`src/rtl/uart_rx_pkg.sv`:
```
// ---------------------------------------------------------------------------
// uart_rx_pkg
// Shared constants for the UART receive path.
//   PRESCALE_MIN / PRESCALE_MAX : legal oversampling ratio window; anything
//                                 outside is clamped into it
//   PRESCALE_W_DEF              : default width of prescale and edge counter
//   BIT_CNT_W_DEF               : default width of the bit-in-frame counter
//   FRAME_BITS_MAX              : start + 8 data + parity + stop
//   IDLE_LEVEL                  : level of an idle serial line
// ---------------------------------------------------------------------------
package uart_rx_pkg;

  localparam int   PRESCALE_MIN   = 8;
  localparam int   PRESCALE_MAX   = 32;
  localparam int   PRESCALE_W_DEF = 6;
  localparam int   BIT_CNT_W_DEF  = 4;
  localparam int   FRAME_BITS_MAX = 11;
  localparam logic IDLE_LEVEL     = 1'b1;

  // Clamp a requested oversampling ratio into the supported window.
  function automatic logic [31:0] clampPrescale(input logic [31:0] requested);
    logic [31:0] result;
    result = requested;
    if (requested < 32'(PRESCALE_MIN)) begin
      result = 32'(PRESCALE_MIN);
    end else if (requested > 32'(PRESCALE_MAX)) begin
      result = 32'(PRESCALE_MAX);
    end
    return result;
  endfunction

endpackage

```
`src/rtl/edge_bit_counter.sv`:
```
// ---------------------------------------------------------------------------
// edge_bit_counter
// Timing skeleton of the receiver: latches and clamps the oversampling ratio
// at the start of every frame, counts oversampling edges within a bit and
// bits within a frame, and flags the last edge of every bit.
// Ports:
//   i_clk       : system clock, rising edge
//   i_rstN      : synchronous active-low reset
//   i_cntEn     : counting enable, high for the whole frame
//   i_prescale  : requested oversampling ratio (sampled on the enable rise)
//   o_edgeCnt   : edge index within the current bit, 0..pre-1
//   o_bitCnt    : bit index within the frame, saturating
//   o_bitDone   : high in the last edge cycle of a bit
//   o_pre       : ratio in effect this cycle (used by the sampler for mid)
// ---------------------------------------------------------------------------
module edge_bit_counter
  import uart_rx_pkg::*;
#(
  parameter int PRESCALE_W = PRESCALE_W_DEF,
  parameter int BIT_CNT_W  = BIT_CNT_W_DEF
) (
  input  logic                  i_clk,
  input  logic                  i_rstN,
  input  logic                  i_cntEn,
  input  logic [PRESCALE_W-1:0] i_prescale,
  output logic [PRESCALE_W-1:0] o_edgeCnt,
  output logic [BIT_CNT_W-1:0]  o_bitCnt,
  output logic                  o_bitDone,
  output logic [PRESCALE_W-1:0] o_pre
);

  logic                  r_enPrev;
  logic [PRESCALE_W-1:0] r_pre;
  logic [PRESCALE_W-1:0] r_edgeCnt;
  logic [BIT_CNT_W-1:0]  r_bitCnt;

  logic                  w_start;
  logic [PRESCALE_W-1:0] w_preClamped;
  logic [PRESCALE_W-1:0] w_pre;
  logic                  w_lastEdge;
  logic                  w_bitCntFull;

  // The first enabled cycle of a frame uses the freshly clamped request
  // directly, so decoding never sees a stale ratio from the previous frame.
  assign w_start      = i_cntEn & ~r_enPrev;
  assign w_preClamped = PRESCALE_W'(clampPrescale(32'(i_prescale)));
  assign w_pre        = w_start ? w_preClamped : r_pre;
  assign w_lastEdge   = (r_edgeCnt == (w_pre - PRESCALE_W'(1)));
  assign w_bitCntFull = (r_bitCnt == {BIT_CNT_W{1'b1}});

  // Counters restart from zero whenever the enable is low, and the bit
  // counter sticks at all-ones instead of wrapping on over-long frames.
  always_ff @(posedge i_clk) begin
    if (!i_rstN) begin
      r_enPrev  <= 1'b0;
      r_pre     <= PRESCALE_W'(PRESCALE_MIN);
      r_edgeCnt <= '0;
      r_bitCnt  <= '0;
    end else begin
      r_enPrev <= i_cntEn;
      if (w_start) begin
        r_pre <= w_preClamped;
      end
      if (i_cntEn) begin
        if (w_lastEdge) begin
          r_edgeCnt <= '0;
          if (!w_bitCntFull) begin
            r_bitCnt <= r_bitCnt + BIT_CNT_W'(1);
          end
        end else begin
          r_edgeCnt <= r_edgeCnt + PRESCALE_W'(1);
        end
      end else begin
        r_edgeCnt <= '0;
        r_bitCnt  <= '0;
      end
    end
  end

  assign o_edgeCnt = r_edgeCnt;
  assign o_bitCnt  = r_bitCnt;
  assign o_bitDone = i_cntEn & w_lastEdge;
  assign o_pre     = w_pre;

endmodule

```
`src/rtl/rx_data_sampler.sv`:
```
// ---------------------------------------------------------------------------
// rx_data_sampler
// Oversampling front end of the UART receiver. Takes three samples of the
// serial line around the centre of every bit and publishes their majority
// vote once per bit period, together with the edge/bit timing.
// Ports:
//   CLK          : system clock, rising edge
//   RST          : synchronous active-low reset
//   cnt_en       : counting/sampling enable from the RX controller
//   prescale     : oversampling ratio, legal 8..32 (clamped otherwise)
//   RX_IN        : serial line, already synchronous to CLK
//   edge_cnt     : edge index within the current bit
//   bit_cnt      : bit index within the frame
//   bit_done     : high in the last edge cycle of a bit
//   sampled_bit  : majority-voted value of the current bit
//   sample_valid : one-cycle pulse when sampled_bit was just updated
// ---------------------------------------------------------------------------
module rx_data_sampler
  import uart_rx_pkg::*;
#(
  parameter int PRESCALE_W = PRESCALE_W_DEF,
  parameter int BIT_CNT_W  = BIT_CNT_W_DEF
) (
  input  logic                  CLK,
  input  logic                  RST,
  input  logic                  cnt_en,
  input  logic [PRESCALE_W-1:0] prescale,
  input  logic                  RX_IN,
  output logic [PRESCALE_W-1:0] edge_cnt,
  output logic [BIT_CNT_W-1:0]  bit_cnt,
  output logic                  bit_done,
  output logic                  sampled_bit,
  output logic                  sample_valid
);

  logic [PRESCALE_W-1:0] w_edgeCnt;
  logic [PRESCALE_W-1:0] w_pre;
  logic [PRESCALE_W-1:0] w_mid;
  logic [PRESCALE_W-1:0] w_midM1;
  logic [PRESCALE_W-1:0] w_midP1;
  logic                  w_vote;

  logic                  r_s0;
  logic                  r_s1;
  logic                  r_sampledBit;
  logic                  r_sampleValid;

  edge_bit_counter #(
    .PRESCALE_W (PRESCALE_W),
    .BIT_CNT_W  (BIT_CNT_W)
  ) u_edgeBitCounter (
    .i_clk      (CLK),
    .i_rstN     (RST),
    .i_cntEn    (cnt_en),
    .i_prescale (prescale),
    .o_edgeCnt  (w_edgeCnt),
    .o_bitCnt   (bit_cnt),
    .o_bitDone  (bit_done),
    .o_pre      (w_pre)
  );

  // Sample points sit one edge either side of the (floored) bit centre.
  // With pre >= 8 all three lie well inside the bit, as does the pulse
  // that follows the vote.
  assign w_mid   = w_pre >> 1;
  assign w_midM1 = w_mid - PRESCALE_W'(1);
  assign w_midP1 = w_mid + PRESCALE_W'(1);

  // Third vote sample is taken live from the line in the mid+1 cycle.
  assign w_vote = (r_s0 & r_s1) | (r_s0 & RX_IN) | (r_s1 & RX_IN);

  // Capture the two early samples, then vote on the third. Dropping the
  // enable discards partial samples but keeps the last published bit so
  // downstream stages still see a stable value.
  always_ff @(posedge CLK) begin
    if (!RST) begin
      r_s0          <= IDLE_LEVEL;
      r_s1          <= IDLE_LEVEL;
      r_sampledBit  <= IDLE_LEVEL;
      r_sampleValid <= 1'b0;
    end else begin
      r_sampleValid <= 1'b0;
      if (!cnt_en) begin
        r_s0 <= IDLE_LEVEL;
        r_s1 <= IDLE_LEVEL;
      end else begin
        if (w_edgeCnt == w_midM1) begin
          r_s0 <= RX_IN;
        end
        if (w_edgeCnt == w_mid) begin
          r_s1 <= RX_IN;
        end
        if (w_edgeCnt == w_midP1) begin
          r_sampledBit  <= w_vote;
          r_sampleValid <= 1'b1;
        end
      end
    end
  end

  assign edge_cnt     = w_edgeCnt;
  assign sampled_bit  = r_sampledBit;
  assign sample_valid = r_sampleValid;

endmodule

```
`config.mk`:
```
export PLATFORM = ihp-sg13g2
export DESIGN_NAME = rx_data_sampler
export DESIGN_NICKNAME = d
export VERILOG_FILES = /design/src/rtl/uart_rx_pkg.sv /design/src/rtl/edge_bit_counter.sv /design/src/rtl/rx_data_sampler.sv
export SDC_FILE = /design/constraint.sdc
export NUM_CORES = 1
export LEC_CHECK = 0
export ABC_AREA = 1
export ABC_CLOCK_PERIOD_IN_PS = 2800
export BUFFER_PORTS_ARGS = -buffer_cell sg13g2_buf_2
export CAP_MARGIN = 20
export CORE_MARGIN = 35
export CORE_UTILIZATION = 61
export CTS_CLUSTER_SIZE = 7
export DETAILED_ROUTE_END_ITERATION = 8
export PLACE_DENSITY = 0.86
export SYNTH_ARGS = -nofsm -noshare
export SYNTH_HDL_FRONTEND = slang
export SYNTH_SLANG_ARGS = --single-unit
```
`constraint.sdc`:
```
create_clock -name CLK -period 2.8 [get_ports CLK]
set_input_delay 0.56 -clock CLK [delete_from_list [all_inputs] [get_ports CLK]]
set_output_delay 0.56 -clock CLK [all_outputs]
set_load 0.05 [all_outputs]
```
-- After elaboration in Yosys (flattened, before gate mapping)
Cells that the tools add are included.
- register bits: 21
- input bits: 10
- output and inout bits: 13
- word-level logic and storage cells: 39
- add/subtract/negate cells: 5
- order comparisons: 2
- eq/ne operators: 5
- mux-type cells: 4
- bitwise gates (word level): 11
- reductions and logical operators: 4
- operators with widths (kind ; count):
    == test 6 bit ; 3
    2-to-1 mux 6 bit ; 3
    adder 5 x 1 -> 6 bit, second input constant ; 1
    adder 6 x 1 -> 6 bit, second input constant ; 1
    == test 6 x 5 -> 1 bit ; 1
    greater-than comparator 6 bit, second input constant ; 1
    < comparator 6 x 4 -> 1 bit, second input constant ; 1
    AND reduction 2 bit ; 3
    subtractor 5 x 1 -> 6 bit, second input constant ; 1
    subtractor 6 x 1 -> 6 bit, second input constant ; 1
    AND 1 bit ; 5
    adder 4 x 1 -> 4 bit, second input constant ; 1
    == test 4 bit, second input constant ; 1
    NOT 1 bit ; 4
    OR reduction 3 bit ; 1
    OR 1 bit ; 2
    2-to-1 mux 1 bit ; 1

-- Logic depth before layout (Yosys ltp)
Gate-level depths: netlist of run 1.
- word-level depth: 7
- gate-level depth with buffers: 16
- mapped depth without buffers: 16

-- By module
From an unflattened synthesis of run 1, not the netlist that was laid out.
- cells, all modules: 203
- area total of the unflattened synthesis: 2603.6 µm²
- modules (own cells, without submodules) (module ; times used ; cells each ; area each (µm²) ; sequential area each (µm²)):
    edge_bit_counter ; 1 ; 130 ; 1803.5 ; 832.8
    rx_data_sampler ; 1 ; 73 ; 800.2 ; 196.0

-- Least setup slack after synthesis of run 1
OpenSTA, ideal clock, no wires.
- path kind: input to output
- start point: input cnt_en
- end point: output bit_done
- arrival time: 1.750 ns
- path slack: 0.490 ns
- cell stages on the path: 11
- buffers on the path: 0
- cells stage by stage: inv_2 > nor3_2 > nand2_1 > nand2_2 > xnor2_1 > nand3_1 > o21ai_1 > nand2_1 > nor2_2 > nand2_2 > nor2_1
- word-level cells in the longest chain between the ends: 5
- ends and longest elaborated chain (what ; line ; source):
    start: declaration ; rx_data_sampler.sv:26 ; input logic cnt_en,
    AND 1 bit ; edge_bit_counter.sv:45 ; assign w_start = i_cntEn & ~r_enPrev;
    2-to-1 mux 6 bit ; edge_bit_counter.sv:47 ; assign w_pre = w_start ? w_preClamped : r_pre;
    subtractor 6 x 1 -> 6 bit ; edge_bit_counter.sv:48 ; assign w_lastEdge = (r_edgeCnt == (w_pre - PRESCALE_W'(1)));
    == test 6 bit ; edge_bit_counter.sv:48 ;
    AND 1 bit * ; edge_bit_counter.sv:82 ; assign o_bitDone = i_cntEn & w_lastEdge;
    end: declaration ; rx_data_sampler.sv:31 ; output logic bit_done,
Mark *: on every way between the ends. The rest lies on a longest branch, timed or not.

-- Worst setup path after layout of run 1
Same ends and word-level chain as after synthesis.

==> impl_metrics.py, run 1 <==
metrics = {
    "logic_synthesis": {
        "syn_avg_cell_area_um2": 13.41,
        "ys_seq_area_share_pct": 43.09,
        "synth_top_area_share_pct": 43.09,
        "synth_warnings": 1,
        "synth-seq-cells": 21,
        "ys_top_cells_by_count": "nand2_1 (39), dfrbpq_1 (21), nor2_1 (20)",
        "synth_comb_area_leader": "simple AND/OR/NAND/NOR gates",
        "post_synth_main_area_contributors": "dfrbpq_1 (43%), nand2_1 (12%), nor2_1 (6.1%), xnor2_1 (6.1%), a21oi_1 (4.6%)",
        "ys.flop_type": "dfrbpq_1",
        "synth_top_cell_by_area": "dfrbpq_1",
        "synth-simple-area-share_pct": 38.76,
        "synth_mux_area_share_pct": 0,
        "synth_area_mm2": 0.002388,
        "synthCells": 178,
        "synthXorXnorAreaFrac_pct": 6.687,
        "ys_types": 24,
        "synth.most_common_cell": "nand2_1",
        "synth_compound_area_share_pct": 6.608,
    },
    "grt": {
        "grt_pass1_wl_mm": 7.372,
        "grt_max_degree": 9,
        "grt_usage_pct": 3.715,
        "grt_pass1_vias": 1213,
        "grt-ovfl-total": 0,
        "antenna_found_initial": 0,
    },
    "timing": {
        "setup_viol": 0,
        "clock.fmax_ghz": 0.4011,
        "grt_setup_unrepaired": "no",
        "post-route-period-util_pct": 89.03,
        "max-slew-margin-rel_pct": 89.25,
        "fin_skew_ns": 0.006777,
        "maxSlewViolCount": 0,
        "holdWs_ns": 0.3277,
        "worstMarginPinSlew_ns": 0.2695,
        "fin_tns_setup_ns": 0,
        "min_period_ns": 2.493,
        "drv_fanout": 0,
        "finalHoldViolations": 0,
    },
    "setup_path": {
        "worstSetupPathType": "in -> out",
        "endpoint_kind": "primary output",
        "start_kind": "input pin",
        "path_cells": "buf_2, inv_2, nor3_2, a22oi_1, nand2_1, nand2_2, nand2_1, nand2_1, nand2_1, nand2_1, nor2b_2, nand2_2, nor2_1, buf_2",
        "slowest_delay_ns": 0.24,
        "worstPathMaxFanout": 7,
        "path_buf_inv": 3,
        "worstPathRequired_ns": 2.24,
        "cpMostUsedCell": "nand2_1",
        "critical_path_arrival_ns": 1.93,
        "critPathSlowestCell": "a22oi_1",
        "critPathTopFamily": "simple AND/OR/NAND/NOR gates",
    },
    "placement": {
        "gp_congestion": 0.4882,
        "port_buffers": 22,
        "dpl.hpwl_mm": 3.957,
    },
    "power_and_ir_drop": {
        "p_leak_uw": 0.05741,
        "peakVddDrop_v": 0.001440,
        "seqPwrFrac_pct": 68.3,
        "p_sw_uw": 121.9,
        "p_comb_share_pct": 13.9,
        "clkPwrFrac_pct": 17.8,
        "internal_power_uw": 473.4,
        "p_sw_share_pct": 20.48,
        "power.density_mw_per_mm2": 212.5,
    },
    "floorplanning": {
        "nWellTaps": 0,
        "std_cell_rows": 15,
        "core_area_mm2": 0.003538,
        "start_util_pct": 67.49,
        "die-width_um": 132.6,
        "die_y_um": 132.6,
        "die_area_mm2": 0.01757,
        "ios": 23,
    },
    "cts": {
        "clock_latency_ns": 0.20,
        "cts_setup_buffers": 0,
        "h-tree-depth": 2,
        "cts-root-buf": "buf_2",
        "clockBufferDepth": 2,
        "cts_resized": 0,
        "cts.sinks": 21,
        "path_clk_slew_ns": 0.07,
        "cts_buffers": 5,
        "holdBufCountCts": 0,
        "cts_tree": "done",
    },
    "route": {
        "ant_nets": 0,
        "wl_metal3_mm": 2.030,
        "metal2_length_mm": 2.417,
        "vias": 1260,
        "drc": 0,
        "dr.first_iter.drc_count": 107,
        "wire_per_inst_um": 20.51,
        "viasPerCell": 5.502,
        "totalWireLength_mm": 4.697,
        "wl_metal4_um": 221,
        "dr.pass1.iters": 4,
    },
    "finish": {
        "diodes": 0,
        "nets": 238,
        "synthToLayoutAreaGrowth_pct": 17.33,
        "drive_gt1_share_pct": 17.90,
        "fillers": 173,
    },
    "status": {
        "outcome": "finished clean",
    },
    "flow_run": {
        "drv_cap": 0,
    },
    "worst_hold_path": {
        "hp-class": "reg -> reg",
    },
}
[placed cells by master, fill, tap and decap left out, drive strengths merged]
cell type	synthesis	layout
tiehi	1	21
xor2	1	1
nand3b	1	1
nand3	11	11
nor2b	6	6
and2	2	2
o21ai	3	3
nand2b	6	6
inv	19	22
a21oi	12	12
nand2	44	44
xnor2	10	10
nor3	12	12
nand4	3	3
buf	0	28
dfrbpq	21	21
and3	1	1
a22oi	2	2
nor2	23	23
[registers in the layout, summed over array words and instances (netlist names)]
register / flops
u_edgeBitCounter.o_edgeCnt: 6
r_s0: 1
r_s1: 1
sampled_bit: 1
u_edgeBitCounter.r_pre: 6
u_edgeBitCounter.o_bitCnt: 4
sample_valid: 1
u_edgeBitCounter.r_enPrev: 1
[cell type report]
| class | instances | area (µm²) | area share [%] |
|---|---|---|---|
| Multi-Input combinational cell | 137 | 1243 | 44.37 |
| Sequential cell | 21 | 1029 | 36.72 |
| Tie cell | 21 | 152.4 | 5.440 |
| Clock inverter | 3 | 16.33 | 0.5829 |
| Clock buffer | 5 | 45.36 | 1.619 |
| Inverter | 19 | 108.9 | 3.886 |
| Timing Repair Buffer | 23 | 206.8 | 7.383 |
[final timing paths]
check / cells after the start / to / slack [ns] / from
worst max-delay path: 14 / bit_done / 0.31 / cnt_en
worst min-delay path: 2 / u_edgeBitCounter.o_edgeCnt[2] / 0.33 / u_edgeBitCounter.o_edgeCnt[2]
worst max register to register: 9 / u_edgeBitCounter.o_bitCnt[1] / 1.25 / u_edgeBitCounter.r_enPrev
worst min register to register: 2 / u_edgeBitCounter.o_edgeCnt[2] / 0.33 / u_edgeBitCounter.o_edgeCnt[2]
[per-stage QoR]
| step | area [µm²] | instances | util, % | setup WS, ns | power, µW |
|---|---|---|---|---|---|
| floorplan | 2533 | 198 | - | 0.4901 | 474.8 |
| global placement | 2740 | 221 | 77.44 | 0.3833 | 491.4 |
| detailed placement | 2740 | 221 | 77.44 | 0.3226 | 495.4 |
| CTS | 2801 | 229 | 79.18 | 0.3150 | 597.7 |
| global route | 2801 | 229 | 79.18 | 0.1731 | 616.8 |
| finish | 2801 | 229 | 79.18 | 0.3071 | 595.4 |
[power by group through the flow]
stage / logic [µW] / registers [µW] / clock network (µW)
2_1_floorplan: 57.9 / 417 / 0
6_report: 82.9 / 407 / 106
5_1_grt: 91.1 / 406 / 120
4_1_cts: 81.7 / 406 / 109
3_3_place_gp: 77.4 / 414 / 0
3_5_place_dp: 81.2 / 414 / 0
[worst reg2reg max path: cells and delay by family, from the launching register on]
kind                   cells  stage delay (ns)
AO/OA/AOI/OAI              2             0.32
XOR/XNOR                   1             0.16
buffers and inverters      1             0.05
flip-flops                 1             0.20
AND/OR/NAND/NOR            5             0.70
[routing by layer]
metal	track usage (%)	share of wire, %	vias up
Metal1	-	-	669
Metal2	9.438	51	550
Metal3	5.698	43	38
Metal4	0.1265	4.7	3
Metal5	0	0.57	-
[cell families after synthesis]
group / after synthesis
DFF: 21
other: 1
and+or+nand+nor: 109
xor gates and xnor gates: 11
AOI/OAI and AO/OA: 17
buffers and inverters: 19
Note: power is estimated with default switching activity, not from simulation.
==> run 2: changes to the inputs <==
- ABC_CLOCK_PERIOD_IN_PS: 2800 -> 2070
- CORE_UTILIZATION: 61 -> 51
- GPL_TIMING_DRIVEN: default -> 0
- PLACE_DENSITY: 0.86 -> 0.77
- clock period: 2.8 -> 2.07 ns (I/O delays scaled with it)
==> run 2 against run 1 <==
Net effect: hold slack worse by 0.012 ns; setup slack worse by 0.29 ns; clock power is 36% higher; wire length is 12% higher; non-clock buffer count is 25 higher; power is 40% higher; sequential power is 35% higher; combinational power is 66% higher; critical path type unchanged; largest cell class unchanged; largest power group unchanged; highest routed layer unchanged.
==> impl_metrics.py, run 2 (synthesized netlist as in run 1, its figures left out) <==
metrics = {
    "status": {
        "outcome": "finished clean",
    },
    "grt": {
        "use_metal4_pct": 0,
        "grt_pass1_vias": 1174,
        "grt_pass1_wl_mm": 7.408,
        "grt-ovfl-total": 0,
        "antenna_found_initial": 0,
        "grt_usage_pct": 3.379,
        "grt.busiest_layer": "Metal2",
        "use_metal2_pct": 8.962,
        "grt_max_degree": 9,
        "grtUsagemetal3_pct": 4.956,
    },
    "setup_path": {
        "worstRegToRegCells": 11,
        "endpoint_kind": "primary output",
        "worstPathMaxFanout": 5,
        "r2r_slack_ns": 0.42,
        "critical_path_arrival_ns": 1.64,
        "worstSetupPathType": "in -> out",
        "reg2reg_from": "u_edgeBitCounter.r_enPrev",
        "start_kind": "input pin",
        "worstPathRequired_ns": 1.66,
        "reg2reg_to": "u_edgeBitCounter.o_edgeCnt[3]",
    },
    "timing": {
        "min_period_ns": 2.058,
        "post-route-period-util_pct": 99.40,
        "worstMarginPinSlew_ns": 0.2931,
        "setup_viol": 0,
        "maxSlewViolCount": 0,
        "holdWs_ns": 0.3155,
        "setup_ws_ns": 0.01246,
        "finalHoldViolations": 0,
        "fin_skew_ns": 0.01378,
        "grt_setup_unrepaired": "yes",
        "max-slew-margin-rel_pct": 88.31,
        "clock.fmax_ghz": 0.4860,
        "drv_fanout": 0,
        "fin_tns_setup_ns": 0,
    },
    "power_and_ir_drop": {
        "p_sw_share_pct": 21.15,
        "seqPwrFrac_pct": 66.2,
        "p_sw_uw": 175.9,
        "clkPwrFrac_pct": 17.3,
        "total_power_uw": 831.9,
        "p_leak_uw": 0.09404,
        "power.density_mw_per_mm2": 270.7,
        "internal_power_uw": 655.9,
        "p_comb_share_pct": 16.6,
        "peakVddDrop_v": 0.002631,
    },
    "finish": {
        "drive_gt1_share_pct": 21.65,
        "final_cell_mix": "nand2_1 (31), buf_2 (27), buf_1 (23)",
        "final_common_cell": "nand2_1",
        "multi_input_area_mm2": 0.001279,
        "nets": 263,
        "synthToLayoutAreaGrowth_pct": 28.72,
        "regArea_mm2": 0.001031,
        "fillers": 241,
        "diodes": 0,
    },
    "placement": {
        "gp_congestion": 0.5125,
        "port_buffers": 22,
        "pre_cts_ws_ns": -0.1724,
        "dpl.hpwl_mm": 3.901,
    },
    "cts": {
        "path_clk_slew_ns": 0.06,
        "holdBufCountCts": 0,
        "cts_tree": "done",
        "cts.sinks": 21,
        "cts_buffers": 5,
        "clockBufferDepth": 2,
        "h-tree-depth": 2,
        "clock_latency_ns": 0.20,
        "cts-root-buf": "buf_2",
    },
    "floorplanning": {
        "nWellTaps": 0,
        "ios": 23,
        "start_util_pct": 54.52,
        "std_cell_rows": 17,
        "die_y_um": 138.4,
        "die-width_um": 138.4,
        "die_area_mm2": 0.01916,
        "core_area_mm2": 0.004380,
    },
    "route": {
        "wire_per_inst_um": 20.69,
        "totalWireLength_mm": 5.255,
        "drc": 0,
        "ant_nets": 0,
        "dr.first_iter.drc_count": 121,
        "vias": 1340,
        "viasPerCell": 5.276,
        "dr.pass1.iters": 4,
    },
    "worst_hold_path": {
        "min_path_cells": 2,
        "hp-start": "u_edgeBitCounter.o_bitCnt[3]",
        "holdPathEnd": "u_edgeBitCounter.o_bitCnt[3]",
        "hp-class": "reg -> reg",
    },
    "flow_run": {
        "drv_cap": 0,
    },
}
[run 2: metal layers]
layer / vias up / wire, µm
Metal1: 716 / -
Metal5: - / 53
Metal4: 6 / 168
Metal2: 583 / 3061
Metal3: 35 / 1970
[run 2: metrics by stage]
step	area (µm²)	utilization [%]	std cells
global route	3074	70.17	254
floorplan	2533	-	198
detailed placement	2732	62.39	220
finish	3074	70.17	254
global placement	2732	62.39	220
CTS	2907	66.36	240
[run 2: worst max-delay path by stage]
stage	slack (ns)	cells past startpoint	startpoint	to
floorplan	0.05	11	cnt_en	bit_done
global placement	-0.1	14	cnt_en	bit_done
detailed placement	-0.17	14	cnt_en	bit_done
CTS	0.006	16	cnt_en	bit_done
global route	-0.07	12	u_edgeBitCounter.r_enPrev	bit_done
finish	0.01	15	cnt_en	bit_done
[run 2: worst max-delay path: stages]
cell      delay (ns)
buf_8           0.06
inv_4           0.03
nor3_2          0.03
buf_8           0.08
nand2_2         0.03
nand2_2         0.08
nor2_2          0.12
nand3_1         0.18
nand2b_1        0.10
nand2_1         0.07
nand2_1         0.05
nor2b_2         0.14
nand2_2         0.08
nor2_2          0.08
buf_8           0.10
[run 2: timing repair]
item | CTS | global route
pin swaps | 6 | 13
setup endpoints to repair | 1 | 1
setup buffers | 12 | 14
resized for setup | 4 | 12
[run 2: final cells by class]
class	instances	area share, %
tie cells	21	4.959
inverters	19	3.660
clock inverters	3	0.5313
multi-input cells	137	41.62
clock buffers	5	1.476
flip-flops and latches	21	33.53
repair buffers	48	14.23
[run 2: power groups by stage]
stage	Clock (µW)	Combinational, µW	Sequential, µW
after floorplan	0	78.3	564
after global placement	0	104	560
after detailed placement	0	110	560
after CTS	149	116	550
after global routing	164	148	549
final	144	138	550
==> run 3: changes to the inputs <==
- BUFFER_PORTS_ARGS: -buffer_cell sg13g2_buf_2 -> -buffer_cell sg13g2_buf_4
==> run 3 against run 2 <==
Net effect: critical path depth down 3; setup slack better by 0.057 ns; sequential cell count unchanged; cell area up 1.9%; die area unchanged; sequential share of layout area down 0.64 points; cell count down 2.4%; via count down 0.67%; utilization up 1.4 points; non-clock buffer count down 6; largest cell class unchanged; highest routed layer is now Metal4.
==> impl_metrics.py, run 3 (synthesized netlist as in run 1, its figures left out) <==
metrics = {
    "cts": {
        "cts-root-buf": "buf_2",
        "cts_buffers": 5,
        "clock_latency_ns": 0.21,
        "path_clk_slew_ns": 0.06,
        "clockBufferDepth": 2,
        "holdBufCountCts": 0,
        "cts.sinks": 21,
        "cts_tree": "done",
        "h-tree-depth": 2,
    },
    "finish": {
        "fillers": 224,
        "final_cell_area_mm2": 0.003133,
        "drive_gt1_share_pct": 21.37,
        "final_common_cell": "nand2_1",
        "final_cell_mix": "nand2_1 (31), tiehi (21), buf_4 (20), dfrbpq_1 (20)",
        "synthToLayoutAreaGrowth_pct": 31.23,
        "diodes": 0,
        "nets": 257,
    },
    "grt": {
        "grt_pass1_wl_mm": 7.488,
        "antenna_found_initial": 0,
        "grt_usage_pct": 3.435,
        "grt-ovfl-total": 0,
        "grt_pass1_vias": 1202,
        "grt_max_degree": 9,
    },
    "setup_path": {
        "worstPathMaxFanout": 6,
        "critical_path_arrival_ns": 1.59,
        "crit_start": "prescale[5]",
        "reg2reg_from": "u_edgeBitCounter.r_enPrev",
        "worstPathRequired_ns": 1.66,
        "start_kind": "input pin",
        "endpoint_kind": "primary output",
        "worstSetupPathType": "in -> out",
    },
    "placement": {
        "placed_area_mm2": 0.002852,
        "gp_congestion": 0.5132,
        "pre_cts_ws_ns": -0.1325,
        "dpl.hpwl_mm": 3.875,
        "port_buffers": 22,
    },
    "timing": {
        "worstMarginPinSlew_ns": 0.2318,
        "post-route-period-util_pct": 96.64,
        "fin_skew_ns": 0.006493,
        "holdWs_ns": 0.3330,
        "max-slew-margin-rel_pct": 90.76,
        "min_period_ns": 2.001,
        "setup_ws_ns": 0.06948,
        "drv_fanout": 0,
        "clock.fmax_ghz": 0.4999,
        "maxSlewViolCount": 0,
        "setup_viol": 0,
        "finalHoldViolations": 0,
    },
    "worst_hold_path": {
        "hp-start": "u_edgeBitCounter.o_bitCnt[3]",
        "hp-class": "reg -> reg",
    },
    "floorplanning": {
        "nWellTaps": 0,
        "core_area_mm2": 0.004380,
        "ios": 23,
        "die-width_um": 138.4,
        "std_cell_rows": 17,
        "start_util_pct": 54.52,
        "die_y_um": 138.4,
        "die_area_mm2": 0.01916,
    },
    "route": {
        "totalWireLength_mm": 5.084,
        "drc": 0,
        "wl_metal3_mm": 2.076,
        "vias": 1331,
        "dr.pass1.iters": 4,
        "wl_metal4_um": 158,
        "viasPerCell": 5.367,
        "wire_per_inst_um": 20.50,
        "dr.first_iter.drc_count": 63,
        "ant_nets": 0,
        "metal2_length_mm": 2.849,
    },
    "power_and_ir_drop": {
        "peakVddDrop_v": 0.001736,
        "power.density_mw_per_mm2": 265.4,
        "p_leak_uw": 0.09310,
        "total_power_uw": 831.6,
    },
    "flow_run": {
        "drv_cap": 0,
    },
    "status": {
        "outcome": "finished clean",
    },
}
run 3: cell types whose count changed in the layout (fill, tap and decap cells not counted), sizes merged:
cell | before | now
buf | 53 | 47
run 3: what timing repair did:
action,CTS,global route
endpoints found under the setup margin,1,1
setup buffers,7,13
pin swaps,6,17
endpoints found under the hold margin,0,0
gates resized for setup,2,12
run 3: worst paths after layout:
path | endpoint | cells past startpoint | slack (ns)
setup reg to reg | r_s0 | 10 | 0.42
hold reg to reg | u_edgeBitCounter.o_bitCnt[3] | 2 | 0.33
hold / removal | u_edgeBitCounter.o_bitCnt[3] | 2 | 0.33
setup / recovery | bit_done | 12 | 0.07
run 3: final cells by class:
class / instances / area [µm²] / area share, %
inverter: 19 / 114.3 / 3.648
multi-input combinational: 137 / 1276 / 40.71
sequential: 21 / 1031 / 32.89
tie: 21 / 152.4 / 4.864
timing repair buffer: 42 / 499.0 / 15.92
clock buffer: 5 / 45.36 / 1.448
clock inverter: 3 / 16.33 / 0.5211
run 3: stage by stage:
step	setup TNS [ns]	cells	utilization, %
after floorplan	0	198	-
after global placement	-0.1006	220	65.12
after detailed placement	-0.1325	220	65.12
after CTS	0	235	68.35
after global routing	-0.03921	248	71.54
final	0	248	71.54
run 3: where the power goes:
group          switching (µW)  internal (µW)  total [µW]
Combinational            78.0           56.8         135
Sequential               3.89            547         551
Clock                    93.4           52.7         146
Total                     175            656         832
run 3: critical path, cell delays in order:
cell and delay [ns]:
buf_4 0.06, nor3_2 0.19, nand2_1 0.11, nand2_2 0.10, xnor2_1 0.14, nand3_1 0.11, o21ai_1 0.07, nand2_2 0.08
nor2_2 0.08, nand2_2 0.07, nor2_2 0.08, buf_8 0.10
run 3: metal layers:
layer,share of wire (%),track usage [%],vias up
Metal4,3.1,0.09145,0
Metal1,-,-,708
Metal5,0,0,-
Metal3,41,5.519,39
Metal2,56,8.413,584
